`config.mk`:
```
export PLATFORM = ihp-sg13g2
export DESIGN_NAME = id_stage_flat
export DESIGN_NICKNAME = d
export VERILOG_FILES = /design/src/rtl/id_stage_pkg.sv /design/src/rtl/id_stage_if.sv /design/src/rtl/id_stage_gr_file_8x16.sv /design/src/rtl/id_stage.sv /design/src/flat_wrapper.sv
export SDC_FILE = /design/constraint.sdc
export NUM_CORES = 1
export LEC_CHECK = 0
export BUFFER_PORTS_ARGS = -buffer_cell sg13g2_buf_4
export CORE_MARGIN = 20
export CORE_UTILIZATION = 35
export CTS_CLUSTER_DIAMETER = 50
export DETAILED_ROUTE_END_ITERATION = 10
export GPL_TIMING_DRIVEN = 0
export HOLD_SLACK_MARGIN = 0.05
export SETUP_SLACK_MARGIN = 0.2
export SLEW_MARGIN = 10
export SYNTH_ARGS = -nofsm -noshare
export SYNTH_HDL_FRONTEND = slang
export SYNTH_SLANG_ARGS = --single-unit
```
`constraint.sdc`:
```
create_clock -name clock -period 5.1 [get_ports clock]
set_input_delay 0.51 -clock clock [delete_from_list [all_inputs] [get_ports clock]]
set_output_delay 0.51 -clock clock [all_outputs]
set_load 0.005 [all_outputs]
```
`src/rtl/id_stage_pkg.sv`:
```
// id_stage_pkg: ISA definitions shared by fetch, decode and execute.
// Opcodes, field positions, the bubble word and operand-class helpers.
package id_stage_pkg;

  localparam logic [15:0] NOP_INSN = 16'h0000;

  localparam int OP_LSB  = 11;
  localparam int RD_LSB  = 8;
  localparam int RS1_LSB = 4;
  localparam int RS2_LSB = 0;

  localparam logic [4:0] OP_NOP   = 5'd0;
  localparam logic [4:0] OP_HALT  = 5'd1;
  localparam logic [4:0] OP_LOAD  = 5'd2;
  localparam logic [4:0] OP_STORE = 5'd3;
  localparam logic [4:0] OP_LDIH  = 5'd8;
  localparam logic [4:0] OP_ADD   = 5'd9;
  localparam logic [4:0] OP_ADDI  = 5'd10;
  localparam logic [4:0] OP_ADDC  = 5'd11;
  localparam logic [4:0] OP_SUB   = 5'd12;
  localparam logic [4:0] OP_SUBI  = 5'd13;
  localparam logic [4:0] OP_SUBC  = 5'd14;
  localparam logic [4:0] OP_CMP   = 5'd15;
  localparam logic [4:0] OP_AND   = 5'd16;
  localparam logic [4:0] OP_OR    = 5'd17;
  localparam logic [4:0] OP_XOR   = 5'd18;
  localparam logic [4:0] OP_SLL   = 5'd19;
  localparam logic [4:0] OP_SRL   = 5'd20;
  localparam logic [4:0] OP_SLA   = 5'd21;
  localparam logic [4:0] OP_SRA   = 5'd22;
  localparam logic [4:0] OP_JUMP  = 5'd24;
  localparam logic [4:0] OP_JMPR  = 5'd25;
  localparam logic [4:0] OP_BZ    = 5'd26;
  localparam logic [4:0] OP_BNZ   = 5'd27;
  localparam logic [4:0] OP_BN    = 5'd28;
  localparam logic [4:0] OP_BNN   = 5'd29;
  localparam logic [4:0] OP_BC    = 5'd30;
  localparam logic [4:0] OP_BNC   = 5'd31;

  typedef enum logic [2:0] {
    CL_NONE,
    CL_RR,
    CL_SH,
    CL_RDI,
    CL_LD,
    CL_ST,
    CL_JMP,
    CL_BR
  } op_class_e;

  function automatic op_class_e op_class(input logic [4:0] op);
    op_class_e c;
    case (op)
      OP_ADD, OP_ADDC, OP_SUB, OP_SUBC,
      OP_AND, OP_OR, OP_XOR, OP_CMP:   c = CL_RR;
      OP_SLL, OP_SRL, OP_SLA, OP_SRA:  c = CL_SH;
      OP_ADDI, OP_SUBI, OP_LDIH:       c = CL_RDI;
      OP_LOAD:                         c = CL_LD;
      OP_STORE:                        c = CL_ST;
      OP_JUMP:                         c = CL_JMP;
      OP_JMPR, OP_BZ, OP_BNZ, OP_BN,
      OP_BNN, OP_BC, OP_BNC:           c = CL_BR;
      default:                         c = CL_NONE;
    endcase
    return c;
  endfunction

  // CMP only sets flags, so it is the one ALU op that leaves rd alone.
  function automatic logic writes_rd(input logic [4:0] op);
    op_class_e c;
    c = op_class(op);
    return (c == CL_RR || c == CL_SH || c == CL_RDI || c == CL_LD)
           && op != OP_CMP;
  endfunction

  function automatic logic reads_rs1(input op_class_e c);
    return c == CL_RR || c == CL_SH || c == CL_LD || c == CL_ST;
  endfunction

  function automatic logic reads_rs2(input op_class_e c);
    return c == CL_RR;
  endfunction

  function automatic logic reads_rd(input op_class_e c);
    return c == CL_RDI || c == CL_ST || c == CL_BR;
  endfunction

endpackage

```
`src/rtl/id_stage_if.sv`:
```
// id_stage_if: fetch/WB/forwarding inputs and EX-bound outputs of decode.
// master = surrounding pipeline, slave = id_stage.
interface id_stage_if;
  logic        state;
  logic [15:0] id_ir;
  logic        flush;
  logic        wb_we;
  logic [2:0]  wb_addr;
  logic [15:0] wb_data;
  logic        ex_fwd_we;
  logic [2:0]  ex_fwd_addr;
  logic [15:0] ex_fwd_data;
  logic        mem_fwd_we;
  logic [2:0]  mem_fwd_addr;
  logic [15:0] mem_fwd_data;
  logic [15:0] mem_ir;
  logic [15:0] ex_ir;
  logic [15:0] reg_A;
  logic [15:0] reg_B;
  logic [15:0] smdr;
  logic        stall;

  modport master (
    output state, id_ir, flush,
    output wb_we, wb_addr, wb_data,
    output ex_fwd_we, ex_fwd_addr, ex_fwd_data,
    output mem_fwd_we, mem_fwd_addr, mem_fwd_data,
    output mem_ir,
    input  ex_ir, reg_A, reg_B, smdr, stall
  );

  modport slave (
    input  state, id_ir, flush,
    input  wb_we, wb_addr, wb_data,
    input  ex_fwd_we, ex_fwd_addr, ex_fwd_data,
    input  mem_fwd_we, mem_fwd_addr, mem_fwd_data,
    input  mem_ir,
    output ex_ir, reg_A, reg_B, smdr, stall
  );
endinterface

```
`src/rtl/id_stage_gr_file_8x16.sv`:
```
// gr_file_8x16: 8x16 register file, one write port, three async reads.
// Ports: clock/reset, we/waddr/wdata, ra1..ra3 -> rdata1..rdata3.
module gr_file_8x16 (
  input  logic        clock,
  input  logic        reset,
  input  logic        we,
  input  logic [2:0]  waddr,
  input  logic [15:0] wdata,
  input  logic [2:0]  ra1,
  input  logic [2:0]  ra2,
  input  logic [2:0]  ra3,
  output logic [15:0] rdata1,
  output logic [15:0] rdata2,
  output logic [15:0] rdata3
);

  logic [15:0] gr [8];

  always_ff @(posedge clock or posedge reset) begin
    if (reset) begin
      for (int i = 0; i < 8; i++) gr[i] <= '0;
    end else if (we) begin
      gr[waddr] <= wdata;
    end
  end

  // A write landing this cycle is visible to readers immediately.
  assign rdata1 = (we && waddr == ra1) ? wdata : gr[ra1];
  assign rdata2 = (we && waddr == ra2) ? wdata : gr[ra2];
  assign rdata3 = (we && waddr == ra3) ? wdata : gr[ra3];

endmodule

```
`src/rtl/id_stage.sv`:
```
// id_stage: decode stage - operand build, register file, hazard stall.
// Ports: clock, reset, io (id_stage_if.slave). Option: ID_FORWARD_EN.
module id_stage
  import id_stage_pkg::*;
#(
  parameter logic [15:0] NOP_WORD = NOP_INSN
) (
  input logic        clock,
  input logic        reset,
  id_stage_if.slave  io
);

  logic [4:0]  op, ex_op, mem_op;
  logic [2:0]  rd, rs1, rs2, ex_rd, mem_rd;
  op_class_e   cls;
  logic [15:0] gr_rs1, gr_rs2, gr_rd;
  logic [15:0] v_rs1, v_rs2, v_rd;
  logic [15:0] a_nx, b_nx, s_nx;
  logic [7:0]  src_mask;
  logic        hazard;
  logic        unused_fwd;

  assign op     = io.id_ir[OP_LSB +: 5];
  assign rd     = io.id_ir[RD_LSB +: 3];
  assign rs1    = io.id_ir[RS1_LSB +: 3];
  assign rs2    = io.id_ir[RS2_LSB +: 3];
  assign ex_op  = io.ex_ir[OP_LSB +: 5];
  assign ex_rd  = io.ex_ir[RD_LSB +: 3];
  assign mem_op = io.mem_ir[OP_LSB +: 5];
  assign mem_rd = io.mem_ir[RD_LSB +: 3];
  assign cls    = op_class(op);

  gr_file_8x16 u_gr (
    .clock  (clock),
    .reset  (reset),
    .we     (io.state & io.wb_we),
    .waddr  (io.wb_addr),
    .wdata  (io.wb_data),
    .ra1    (rs1),
    .ra2    (rs2),
    .ra3    (rd),
    .rdata1 (gr_rs1),
    .rdata2 (gr_rs2),
    .rdata3 (gr_rd)
  );

`ifdef ID_FORWARD_EN
  function automatic logic [15:0] pick(
    input logic [2:0]  r,
    input logic [15:0] base,
    input logic        ew,
    input logic [2:0]  ea,
    input logic [15:0] ed,
    input logic        mw,
    input logic [2:0]  ma,
    input logic [15:0] md
  );
    if (ew && ea == r) return ed;
    if (mw && ma == r) return md;
    return base;
  endfunction

  assign v_rs1 = pick(rs1, gr_rs1,
    io.ex_fwd_we, io.ex_fwd_addr, io.ex_fwd_data,
    io.mem_fwd_we, io.mem_fwd_addr, io.mem_fwd_data);
  assign v_rs2 = pick(rs2, gr_rs2,
    io.ex_fwd_we, io.ex_fwd_addr, io.ex_fwd_data,
    io.mem_fwd_we, io.mem_fwd_addr, io.mem_fwd_data);
  assign v_rd  = pick(rd, gr_rd,
    io.ex_fwd_we, io.ex_fwd_addr, io.ex_fwd_data,
    io.mem_fwd_we, io.mem_fwd_addr, io.mem_fwd_data);
  assign unused_fwd = ^io.mem_ir;
`else
  assign v_rs1 = gr_rs1;
  assign v_rs2 = gr_rs2;
  assign v_rd  = gr_rd;
  assign unused_fwd = ^{io.ex_fwd_we, io.ex_fwd_addr,
    io.ex_fwd_data, io.mem_fwd_we, io.mem_fwd_addr,
    io.mem_fwd_data, io.mem_ir[7:0]};
`endif

  // One bit per register the current instruction actually reads.
  always_comb begin
    src_mask = '0;
    if (reads_rs1(cls)) src_mask[rs1] = 1'b1;
    if (reads_rs2(cls)) src_mask[rs2] = 1'b1;
    if (reads_rd(cls))  src_mask[rd]  = 1'b1;
  end

`ifdef ID_FORWARD_EN
  assign hazard = (ex_op == OP_LOAD) && src_mask[ex_rd];
`else
  assign hazard =
    (writes_rd(ex_op) && src_mask[ex_rd]) ||
    (writes_rd(mem_op) && src_mask[mem_rd]);
`endif

  assign io.stall = hazard && !io.flush;

  always_comb begin
    a_nx = '0;
    b_nx = '0;
    s_nx = '0;
    unique case (1'b1)
      cls == CL_RR: begin
        a_nx = v_rs1;
        b_nx = v_rs2;
      end
      cls == CL_SH || cls == CL_LD: begin
        a_nx = v_rs1;
        b_nx = {12'b0, io.id_ir[3:0]};
      end
      cls == CL_ST: begin
        a_nx = v_rs1;
        b_nx = {12'b0, io.id_ir[3:0]};
        s_nx = v_rd;
      end
      cls == CL_RDI || cls == CL_BR: begin
        a_nx = v_rd;
        b_nx = {8'b0, io.id_ir[7:0]};
      end
      cls == CL_JMP: begin
        b_nx = {8'b0, io.id_ir[7:0]};
      end
      default: ;
    endcase
  end

  always_ff @(posedge clock or posedge reset) begin
    if (reset) begin
      io.ex_ir <= NOP_WORD;
      io.reg_A <= '0;
      io.reg_B <= '0;
      io.smdr  <= '0;
    end else if (io.state) begin
      if (io.flush || hazard) begin
        io.ex_ir <= NOP_WORD;
        io.reg_A <= '0;
        io.reg_B <= '0;
        io.smdr  <= '0;
      end else begin
        io.ex_ir <= io.id_ir;
        io.reg_A <= a_nx;
        io.reg_B <= b_nx;
        io.smdr  <= s_nx;
      end
    end
  end

endmodule

```
`src/flat_wrapper.sv`:
```
// flat-port wrapper written by rule: the top's interface ports become plain ports
module id_stage_flat import id_stage_pkg::*;
#(
  parameter logic [15:0] NOP_WORD = NOP_INSN
)
  (clock, reset, io_state, io_id_ir, io_flush, io_wb_we, io_wb_addr, io_wb_data, io_ex_fwd_we, io_ex_fwd_addr, io_ex_fwd_data, io_mem_fwd_we, io_mem_fwd_addr, io_mem_fwd_data, io_mem_ir, io_ex_ir, io_reg_A, io_reg_B, io_smdr, io_stall);
  id_stage_if io_i ();
  input logic clock;
  input logic reset;
  input wire logic [$bits(io_i.state)-1:0] io_state;
  input wire logic [$bits(io_i.id_ir)-1:0] io_id_ir;
  input wire logic [$bits(io_i.flush)-1:0] io_flush;
  input wire logic [$bits(io_i.wb_we)-1:0] io_wb_we;
  input wire logic [$bits(io_i.wb_addr)-1:0] io_wb_addr;
  input wire logic [$bits(io_i.wb_data)-1:0] io_wb_data;
  input wire logic [$bits(io_i.ex_fwd_we)-1:0] io_ex_fwd_we;
  input wire logic [$bits(io_i.ex_fwd_addr)-1:0] io_ex_fwd_addr;
  input wire logic [$bits(io_i.ex_fwd_data)-1:0] io_ex_fwd_data;
  input wire logic [$bits(io_i.mem_fwd_we)-1:0] io_mem_fwd_we;
  input wire logic [$bits(io_i.mem_fwd_addr)-1:0] io_mem_fwd_addr;
  input wire logic [$bits(io_i.mem_fwd_data)-1:0] io_mem_fwd_data;
  input wire logic [$bits(io_i.mem_ir)-1:0] io_mem_ir;
  output wire logic [$bits(io_i.ex_ir)-1:0] io_ex_ir;
  output wire logic [$bits(io_i.reg_A)-1:0] io_reg_A;
  output wire logic [$bits(io_i.reg_B)-1:0] io_reg_B;
  output wire logic [$bits(io_i.smdr)-1:0] io_smdr;
  output wire logic [$bits(io_i.stall)-1:0] io_stall;
  assign io_i.state = io_state;
  assign io_i.id_ir = io_id_ir;
  assign io_i.flush = io_flush;
  assign io_i.wb_we = io_wb_we;
  assign io_i.wb_addr = io_wb_addr;
  assign io_i.wb_data = io_wb_data;
  assign io_i.ex_fwd_we = io_ex_fwd_we;
  assign io_i.ex_fwd_addr = io_ex_fwd_addr;
  assign io_i.ex_fwd_data = io_ex_fwd_data;
  assign io_i.mem_fwd_we = io_mem_fwd_we;
  assign io_i.mem_fwd_addr = io_mem_fwd_addr;
  assign io_i.mem_fwd_data = io_mem_fwd_data;
  assign io_i.mem_ir = io_mem_ir;
  assign io_ex_ir = io_i.ex_ir;
  assign io_reg_A = io_i.reg_A;
  assign io_reg_B = io_i.reg_B;
  assign io_smdr = io_i.smdr;
  assign io_stall = io_i.stall;
  id_stage #(.NOP_WORD(NOP_WORD)) u_core (.clock(clock), .reset(reset), .io(io_i));
endmodule
```
==> impl_metrics.tcl, run 1 <==
set metrics [dict create \
    clk_pin_slew_ns 0.03 \
    start_kind "input pin" \
    power.share.clock_pct 29.5 \
    power_density_nw_per_um2 191.3 \
    dp_cells 1349 \
    cts-htree-levels 5 \
    dp_hpwl_um 48520 \
    final_cells 1398 \
    clk_latency_ns 0.38 \
    drv_slew 0 \
    ir_worst_vdd_mv 7.815 \
    num_rows 64 \
    grt_max_degree 17 \
    firstDrtPassIters 5 \
    mostFrequentLayoutCell "buf_1" \
    dieArea_um2 81900 \
    ys_types 30 \
    crit_type "in2out" \
    synth_seq_cells 192 \
    ys.flop_type "dfrbpq_1" \
    synth.cell_area_um2 21210 \
    drive_gt1_share_pct 12.52 \
    post_drt_wl_per_cell_um 44.23 \
    nNetsFinal 1496 \
    routabilityCongestion 0.4962 \
    holdWs_ns 0.2882 \
    tightest_slew_ns 1.007 \
    drc 0 \
    critPathCaptureType "output port" \
    numCtsBuffers 49 \
    synth_area_leaders "dfrbpq_1 (44%), mux2_1 (13%), mux4_1 (11%)" \
    cts_sinks 192 \
    p_int_w 0.003763 \
    status "finished, violations left" \
    violations "fanout limit" \
    vias 10830 \
    ys_seq_area_share_pct 44.35 \
    routed_wl_um 61830 \
    synth.yosys.warnings 1 \
    leakagePower_nw 2328 \
    wl_metal2_um 27810 \
    cts_root_buf "buf_8" \
    hold_violations 0 \
    drv_fanout 1 \
    setup_viol_count_final 0 \
    viasPerCell 7.750 \
    synth_top_area_share_pct 44.35 \
    cts.path.max_buffers 3 \
    cpMaxStageDelayCell "nor3_1" \
    antenna_found_initial 0 \
    antenna_left 0 \
    syn_inst 1126 \
    switching_share_pct 21.27 \
    grt_pass1_wl_um 88060 \
    p_seq_share_pct 53.7 \
    die_height_um 286.2 \
    die_width_um 286.2 \
    finalClockSkew_ns 0.004352 \
    metal4WireLength_um 6439 \
    cts_resized 0 \
    numPortBuffers 92 \
    p_sw_w 0.001018 \
    grt_pass1_vias 10640 \
    synth_nets 1222 \
    start_util_pct 35.68 \
    period_share_pct 70.77 \
    avgSynthCellArea_um2 18.84 \
    ios 161 \
    ctsHoldBuffers 0 \
    cts_setup_buffers 0 \
    insertedDiodeCount 0 \
    required_ns 4.59 \
    area_delta_synth_final_pct 17.87 \
    worstPathMaxFanout 8 \
    period_minus_slack_ns 3.609 \
    crit_chain "buf_1 -> buf_1 -> nor3_1 -> a221oi_1 -> a22oi_1 -> a22oi_1 -> nand4_1 -> buf_4 -> buf_16 -> buf_1 -> nor2b_1 -> buf_4" \
    hp-class "reg2reg" \
    tritoncts "built" \
    slowest_delay_ns 0.82 \
    drt_first_iter_violations 1014 \
    slew_headroom_pct 59.85 \
    yosys.area.top_type "dfrbpq_1" \
    max_freq_mhz 277.1 \
    drv_cap 0 \
    grt_usage_pct 9.780 \
    core_area_um2 59450 \
    tap_cells 0 \
    combPwrFrac_pct 16.8 \
    path_common_cell "buf_1" \
    gr-total-overflow 0 \
    grt_setup_unrepaired "false" \
    wl_metal3_um 27250 \
    layout_common_cells "buf_1 (228), dfrbpq_1 (192), mux2_1 (155), nand2_1 (125), a22oi_1 (103)" \
    cp.arrival_ns 3.10 \
]
worst paths after layout:
path	start	endpoint	slack, ns	depth (start not counted)
worst max-delay path	io_id_ir[6]	io_stall	1.49	12
worst min-delay path	u_core.io.reg_A[12]	u_core.io.reg_A[12]	0.29	2
worst max register to register	u_core.io.ex_ir[13]	u_core.io.smdr[1]	2.84	13
worst min register to register	u_core.io.reg_A[12]	u_core.io.reg_A[12]	0.29	2
max in group asynchronous	reset	u_core.u_gr.gr[71]	3.52	7
min in group asynchronous	reset	u_core.io.smdr[4]	0.77	4
state kept, by name, indices dropped and copies added, names as in the netlist:
name,count
u_core.u_gr.gr,128
u_core.io.reg_A,16
u_core.io.reg_B,16
u_core.io.ex_ir,16
u_core.io.smdr,16
power by group through the flow:
stage,Clock (W),Sequential (W),Combinational [W]
6_report,0.00141,0.00257,0.000803
5_1_grt,0.00147,0.00259,0.000856
4_1_cts,0.00141,0.00256,0.000794
3_5_place_dp,0,0.00258,0.000791
3_3_place_gp,0,0.00260,0.000742
2_1_floorplan,0,0.00253,0.000548
per-stage QoR:
stage	area [um2]	setup WS (ns)	total power (W)	setup TNS (ns)	util, %
2_1_floorplan	21210	1.125	0.003080	0	-
3_3_place_gp	22550	-0.2502	0.003340	-27.39	37.92
3_5_place_dp	23500	1.517	0.003366	0	39.52
4_1_cts	25000	1.484	0.004760	0	42.05
5_1_grt	25000	1.300	0.004910	0	42.05
6_report	25000	1.491	0.004783	0	42.05
critical path: cells and delay by family:
family,cells,cell delay [ns]
and+or+nand+nor,3,1.11
buffers and inverters,6,0.94
AOI/OAI and AO/OA,3,0.54
logic make-up (layout without fill, tap and decap cells):
| kind of cell | after synthesis | in the layout | share of synthesized area [%] |
|---|---|---|---|
| xor+xnor | 9 | 9 | 0.6160 |
| mux | 214 | 214 | 23.86 |
| compound gates | 257 | 257 | 12.11 |
| flops | 192 | 192 | 44.35 |
| simple gates | 307 | 307 | 12.54 |
| buf+inv | 147 | 419 | 6.519 |
layer usage:
layer | up-vias | GRT usage [%] | part of all wire, %
Metal2 | 5207 | 23.13 | 45
Metal4 | 27 | 1.715 | 10
Metal1 | 4893 | - | -
Metal3 | 707 | 15.16 | 44
Metal5 | - | 0.09705 | 0.53
final cells by class:
cell class                      instances  area, um2
Timing Repair Buffer                  223       2286
Sequential cell                       192       9406
Clock buffer                           49       1504
Buffer                                128       1279
Multi-Input combinational cell        787      10420
Fill cell                            3525      34450
Inverter                               19      103.4
cells in the mapped netlist (all sizes together), types with 7 or more instances:
cell type and number:
buf 128, nand3b 18, o21ai 100, dfrbpq 192
or2 28, nor2 29, nor3 7, nand2b 8
xor2 9, mux2 155, nor2b 24, and2 27
mux4 59, a21oi 44, a22oi 103, nand3 10
nand2 125, inv 19, a221oi 10, nand4 21
Power figures use the tool's default switching activity.
==> inputs of run 2 (changes only) <==
==> constraint.sdc (replaced) <==
create_clock -name clock -period 3.05 [get_ports clock]
set_input_delay 0.305 -clock clock [delete_from_list [all_inputs] [get_ports clock]]
set_output_delay 0.305 -clock clock [all_outputs]
set_load 0.005 [all_outputs]
==> run 2 against run 1 <==
Effect of this change:
- wire length increased by 0.59%
- combinational power rose by 67%
- flip-flop and latch count is the same
- final cell count stayed put
- the run still ends with fanout limit unresolved
- clock skew grew 0.012 ns
- largest power group unchanged
- cell area increased by 0.10%
- register-to-register slack got worse by 1.7 ns
- sequential share of layout area about the same
- core utilization hardly changed
==> impl_metrics.tcl, run 2 (same netlist as run 1, synthesis figures left out) <==
set metrics [dict create \
    status "finished, violations left" \
    violations "fanout limit" \
    post_drt_wl_per_cell_um 44.49 \
    grt_pass1_wl_um 88340 \
    routed_wl_um 62200 \
    required_ns 2.74 \
    drv_fanout 1 \
    hold_violations 0 \
    max_freq_mhz 363.4 \
    vias 10860 \
    timing.rr.start "u_core.io.ex_ir[15]" \
    worstPathMaxFanout 8 \
    rr_worst_depth 13 \
    mostFrequentLayoutCell "buf_1" \
    cts_root_buf "buf_8" \
    layout_common_cells "buf_1 (226), dfrbpq_1 (192), mux2_1 (155), nand2_1 (125), a22oi_1 (103)" \
    numPortBuffers 92 \
    drv_cap 0 \
    drt_first_iter_violations 1085 \
    period_minus_slack_ns 2.752 \
    dp_cells 1349 \
    start_kind "input pin" \
    num_rows 64 \
    cp-startpoint "io_id_ir[5]" \
    antenna_left 0 \
    insertedDiodeCount 0 \
    viasPerCell 7.770 \
    largest_reg_flops 128 \
    crit_type "in2out" \
    leakagePower_nw 2331 \
    grt_usage_pct 9.794 \
    r2r_slack_ns 1.09 \
    setup_viol_count_final 0 \
    slew_headroom_pct 78.33 \
    firstDrtPassIters 5 \
    dieArea_um2 81900 \
    cts.path.max_buffers 3 \
    core_area_um2 59450 \
    die_width_um 286.2 \
    critPathCaptureType "output port" \
    drv_slew 0 \
    tightest_slew_ns 0.5434 \
    gr-total-overflow 0 \
    holdWs_ns 0.1032 \
    crit_end "io_stall" \
    numCtsBuffers 49 \
    antenna_found_initial 0 \
    grt_setup_unrepaired "false" \
    area_delta_synth_final_pct 17.99 \
    die_height_um 286.2 \
    dp_hpwl_um 48760 \
    clk_pin_slew_ns 0.03 \
    power_density_nw_per_um2 320.0 \
    cts_sinks 192 \
    tap_cells 0 \
    tritoncts "built" \
    hp-class "in2reg" \
    final_cells 1398 \
    ir_worst_vdd_mv 8.178 \
    routabilityCongestion 0.4972 \
    cts-htree-levels 5 \
    period_share_pct 90.22 \
    start_util_pct 35.68 \
    tns_ns 0 \
    drive_gt1_share_pct 12.88 \
    cp.arrival_ns 2.45 \
    finalClockSkew_ns 0.01653 \
    r2r_end "u_core.io.reg_B[13]" \
    max_flop_register "u_core.u_gr.gr" \
    clk_latency_ns 0.38 \
    drc 0 \
    grt_pass1_vias 10570 \
    nNetsFinal 1496 \
    ios 161 \
    grt_max_degree 17 \
    cts_setup_buffers 0 \
]
run 2: worst min-delay path by stage:
stage	from	end	depth (start not counted)
after floorplan	u_core.io.ex_ir[0]	u_core.io.ex_ir[0]	2
after global placement	u_core.io.ex_ir[0]	u_core.io.ex_ir[0]	2
after detailed placement	u_core.io.reg_A[11]	u_core.io.reg_A[11]	2
after CTS	io_id_ir[3]	u_core.io.ex_ir[3]	3
after global routing	io_id_ir[12]	u_core.io.ex_ir[12]	3
final	io_id_ir[7]	u_core.io.ex_ir[7]	3
run 2: final cells by class:
cell class | count | area (um2)
Clock buffer | 49 | 1504
Sequential cell | 192 | 9406
Fill cell | 3506 | 34430
Multi-Input combinational cell | 787 | 10440
Timing Repair Buffer | 223 | 2295
Inverter | 19 | 105.2
Buffer | 128 | 1279
run 2: what timing repair did:
item | CTS | global route
hold buffers | 0 | 0
resized for setup | 4 | 1
endpoints found under the setup margin | 9 | 1
hold endpoints to repair | 0 | 0
run 2: per-stage QoR:
stage | cell area, um2 | total power (W) | setup slack [ns] | utilization (%)
global route | 25030 | 0.008233 | 0.2035 | 42.10
CTS | 25030 | 0.007974 | 0.2856 | 42.09
global placement | 22550 | 0.005550 | 0.06780 | 37.93
detailed placement | 23500 | 0.005628 | -0.2194 | 39.53
finish | 25030 | 0.008009 | 0.2982 | 42.10
floorplan | 21210 | 0.005127 | 0.8824 | -
run 2: where the power goes:
group | internal, W | switching, W | total (W)
registers | 0.00399 | 0.000308 | 0.00430
logic | 0.000742 | 0.000596 | 0.00134
clock network | 0.00156 | 0.000814 | 0.00237
run 2: metal layers:
metal   global-route usage, %  wire [um]  up-vias
Metal4                  1.304       6399       47
Metal3                  15.09      27270      696
Metal2                  23.82      28220     5234
Metal5                      0        305        -
Metal1                      -          -     4886
run 2: critical path, stage by stage:
cell and delay, ns:
buf_1 0.09, buf_1 0.23, nor2b_1 0.18, and2_1 0.11, buf_1 0.29, a221oi_1 0.22
mux4_1 0.22, or2_1 0.10, nand4_1 0.07, buf_4 0.11, buf_16 0.07, buf_4 0.17
nor2b_1 0.15, buf_4 0.11
==> inputs of run 3 (changes only) <==
--- a/config.mk
+++ b/config.mk
@@ -8,10 +8,12 @@
 export BUFFER_PORTS_ARGS = -buffer_cell sg13g2_buf_4
 export CORE_MARGIN = 20
 export CORE_UTILIZATION = 35
+export CTS_BUF_LIST = sg13g2_buf_8
 export CTS_CLUSTER_DIAMETER = 50
 export DETAILED_ROUTE_END_ITERATION = 10
 export GPL_TIMING_DRIVEN = 0
 export HOLD_SLACK_MARGIN = 0.05
+export REMOVE_ABC_BUFFERS = 1
 export SETUP_SLACK_MARGIN = 0.2
 export SLEW_MARGIN = 10
 export SYNTH_ARGS = -nofsm -noshare
==> run 3 against run 2 <==
Effect of this change:
- critical path depth increased by 1
- cell area fell by 3.4%
- clock skew is 0.010 ns lower
- register-to-register slack barely moved
- the run still ends with fanout limit unresolved
- non-clock buffer count down 51
- first-iteration DRC count shrank 13%
- sequential share of layout area grew 1.3 points
==> impl_metrics.tcl, run 3 (same netlist as run 1, synthesis figures left out) <==
set metrics [dict create \
    drive_gt1_share_pct 14.40 \
    grt_pass1_vias 10360 \
    max_freq_mhz 362.4 \
    ir_worst_vdd_mv 3.621 \
    cts.path.max_buffers 3 \
    p_total_w 0.007436 \
    max_flop_register "u_core.u_gr.gr" \
    die_height_um 286.2 \
    tightest_slew_ns 0.4826 \
    drv_slew 0 \
    mostFrequentLayoutCell "dfrbpq_1" \
    dieArea_um2 81900 \
    drc 0 \
    viasPerCell 7.782 \
    required_ns 2.74 \
    grt_max_degree 17 \
    power_density_nw_per_um2 307.4 \
    area_delta_synth_final_pct 14.03 \
    num_rows 64 \
    start_kind "input pin" \
    cts-htree-levels 5 \
    worstPathMaxFanout 8 \
    drv_cap 0 \
    tap_cells 0 \
    ios 161 \
    grt_setup_unrepaired "true" \
    period_share_pct 90.48 \
    fillers 3582 \
    cts_root_buf "buf_8" \
    firstDrtPassIters 5 \
    clk_pin_slew_ns 0.03 \
    clk_latency_ns 0.31 \
    vias 10480 \
    drv_fanout 1 \
    dp_hpwl_um 44760 \
    numPortBuffers 112 \
    insertedDiodeCount 0 \
    cts_sinks 192 \
    setup_viol_count_final 0 \
    antenna_left 0 \
    start_util_pct 35.68 \
    gr-total-overflow 0 \
    hold_violations 0 \
    die_width_um 286.2 \
    routed_wl_um 59460 \
    status "finished, violations left" \
    leakagePower_nw 2359 \
    core_area_um2 59450 \
    routabilityCongestion 0.4832 \
    hp-class "in2reg" \
    tns_ns 0 \
    period_minus_slack_ns 2.760 \
    nNetsFinal 1445 \
    finalClockSkew_ns 0.006481 \
    largest_reg_flops 128 \
    critPathCaptureType "output port" \
    cp.arrival_ns 2.45 \
    slew_headroom_pct 80.75 \
    numCtsBuffers 49 \
    crit_type "in2out" \
    grt_pass1_wl_um 85040 \
    antenna_found_initial 0 \
    layout_common_cells "dfrbpq_1 (192), buf_1 (160), mux2_1 (155), nand2_1 (125), buf_4 (118)" \
    violations "fanout limit" \
    tritoncts "built" \
    post_drt_wl_per_cell_um 44.14 \
    drt_first_iter_violations 941 \
    grt_usage_pct 9.399 \
]
run 3: changes by cell type in the layout (fill, tap and decap cells not counted), sizes merged:
cell / before / now
buf: 400 / 349
run 3: layer usage:
| metal | vias up | part of all wire (%) | global-route usage [%] | wire length [um] |
|---|---|---|---|---|
| Metal5 | - | 0.36 | 0.04220 | 216 |
| Metal4 | 25 | 7.4 | 0.7389 | 4391 |
| Metal3 | 575 | 47 | 15.73 | 27790 |
| Metal2 | 5100 | 46 | 21.74 | 27060 |
| Metal1 | 4782 | - | - | - |
run 3: cell type report:
type,count,area (um2),area share [%]
Timing Repair Buffer,300,3088,12.77
Sequential cell,192,9406,38.89
Inverter,19,103.4,0.4276
Clock buffer,49,1156,4.778
Multi-Input combinational cell,787,10430,43.14
run 3: critical path, cell delays in order:
cell	delay, ns
buf_4	0.07
buf_1	0.15
buf_1	0.29
nor2b_1	0.16
and2_1	0.12
a221oi_1	0.22
nor3_1	0.10
nor4_1	0.19
nand4_1	0.16
buf_2	0.16
buf_2	0.13
buf_2	0.13
buf_4	0.11
nor2b_1	0.08
buf_4	0.08
run 3: repair_timing:
action / 4_1_cts / 5_1_grt
hold buffers: 0 / 0
setup endpoints to repair: 1 / 3
pin swaps: 1 / 1
gates resized for setup: 28 / 8
setup buffers: 0 / 4
run 3: stage by stage:
stage               worst slack [ns]  util [%]  cell area [um2]  std cells  hold slack, ns
CTS                           0.2020     40.58            24130       1344          0.1448
global route                  0.1341     40.68            24190       1347          0.1404
detailed placement           -0.4516     38.53            22910       1296          0.2838
floorplan                    -0.7199         -            19930        998          0.2702
global placement              -2.374     36.26            21560       1110          0.2746
finish                        0.2905     40.68            24190       1347          0.1702
run 3: final timing paths:
check                                     from             endpoint  slack [ns]  cells past startpoint
hold reg to reg            u_core.io.reg_B[10]  u_core.io.reg_B[10]        0.29                      2
min in group asynchronous                reset   u_core.u_gr.gr[85]        0.61                      4
hold / removal                     io_id_ir[7]   u_core.io.ex_ir[7]        0.17                      3
setup / recovery                   io_id_ir[9]             io_stall        0.29                     15
max in group asynchronous                reset   u_core.u_gr.gr[18]        1.58                      7
setup reg to reg           u_core.io.ex_ir[14]   u_core.io.ex_ir[1]        1.09                     12
run 3: power by group:
| part | switching [W] | internal, W |
|---|---|---|
| logic | 0.000540 | 0.000680 |
| clock network | 0.000747 | 0.00118 |
| registers | 0.000301 | 0.00399 |
| total | 0.00159 | 0.00585 |
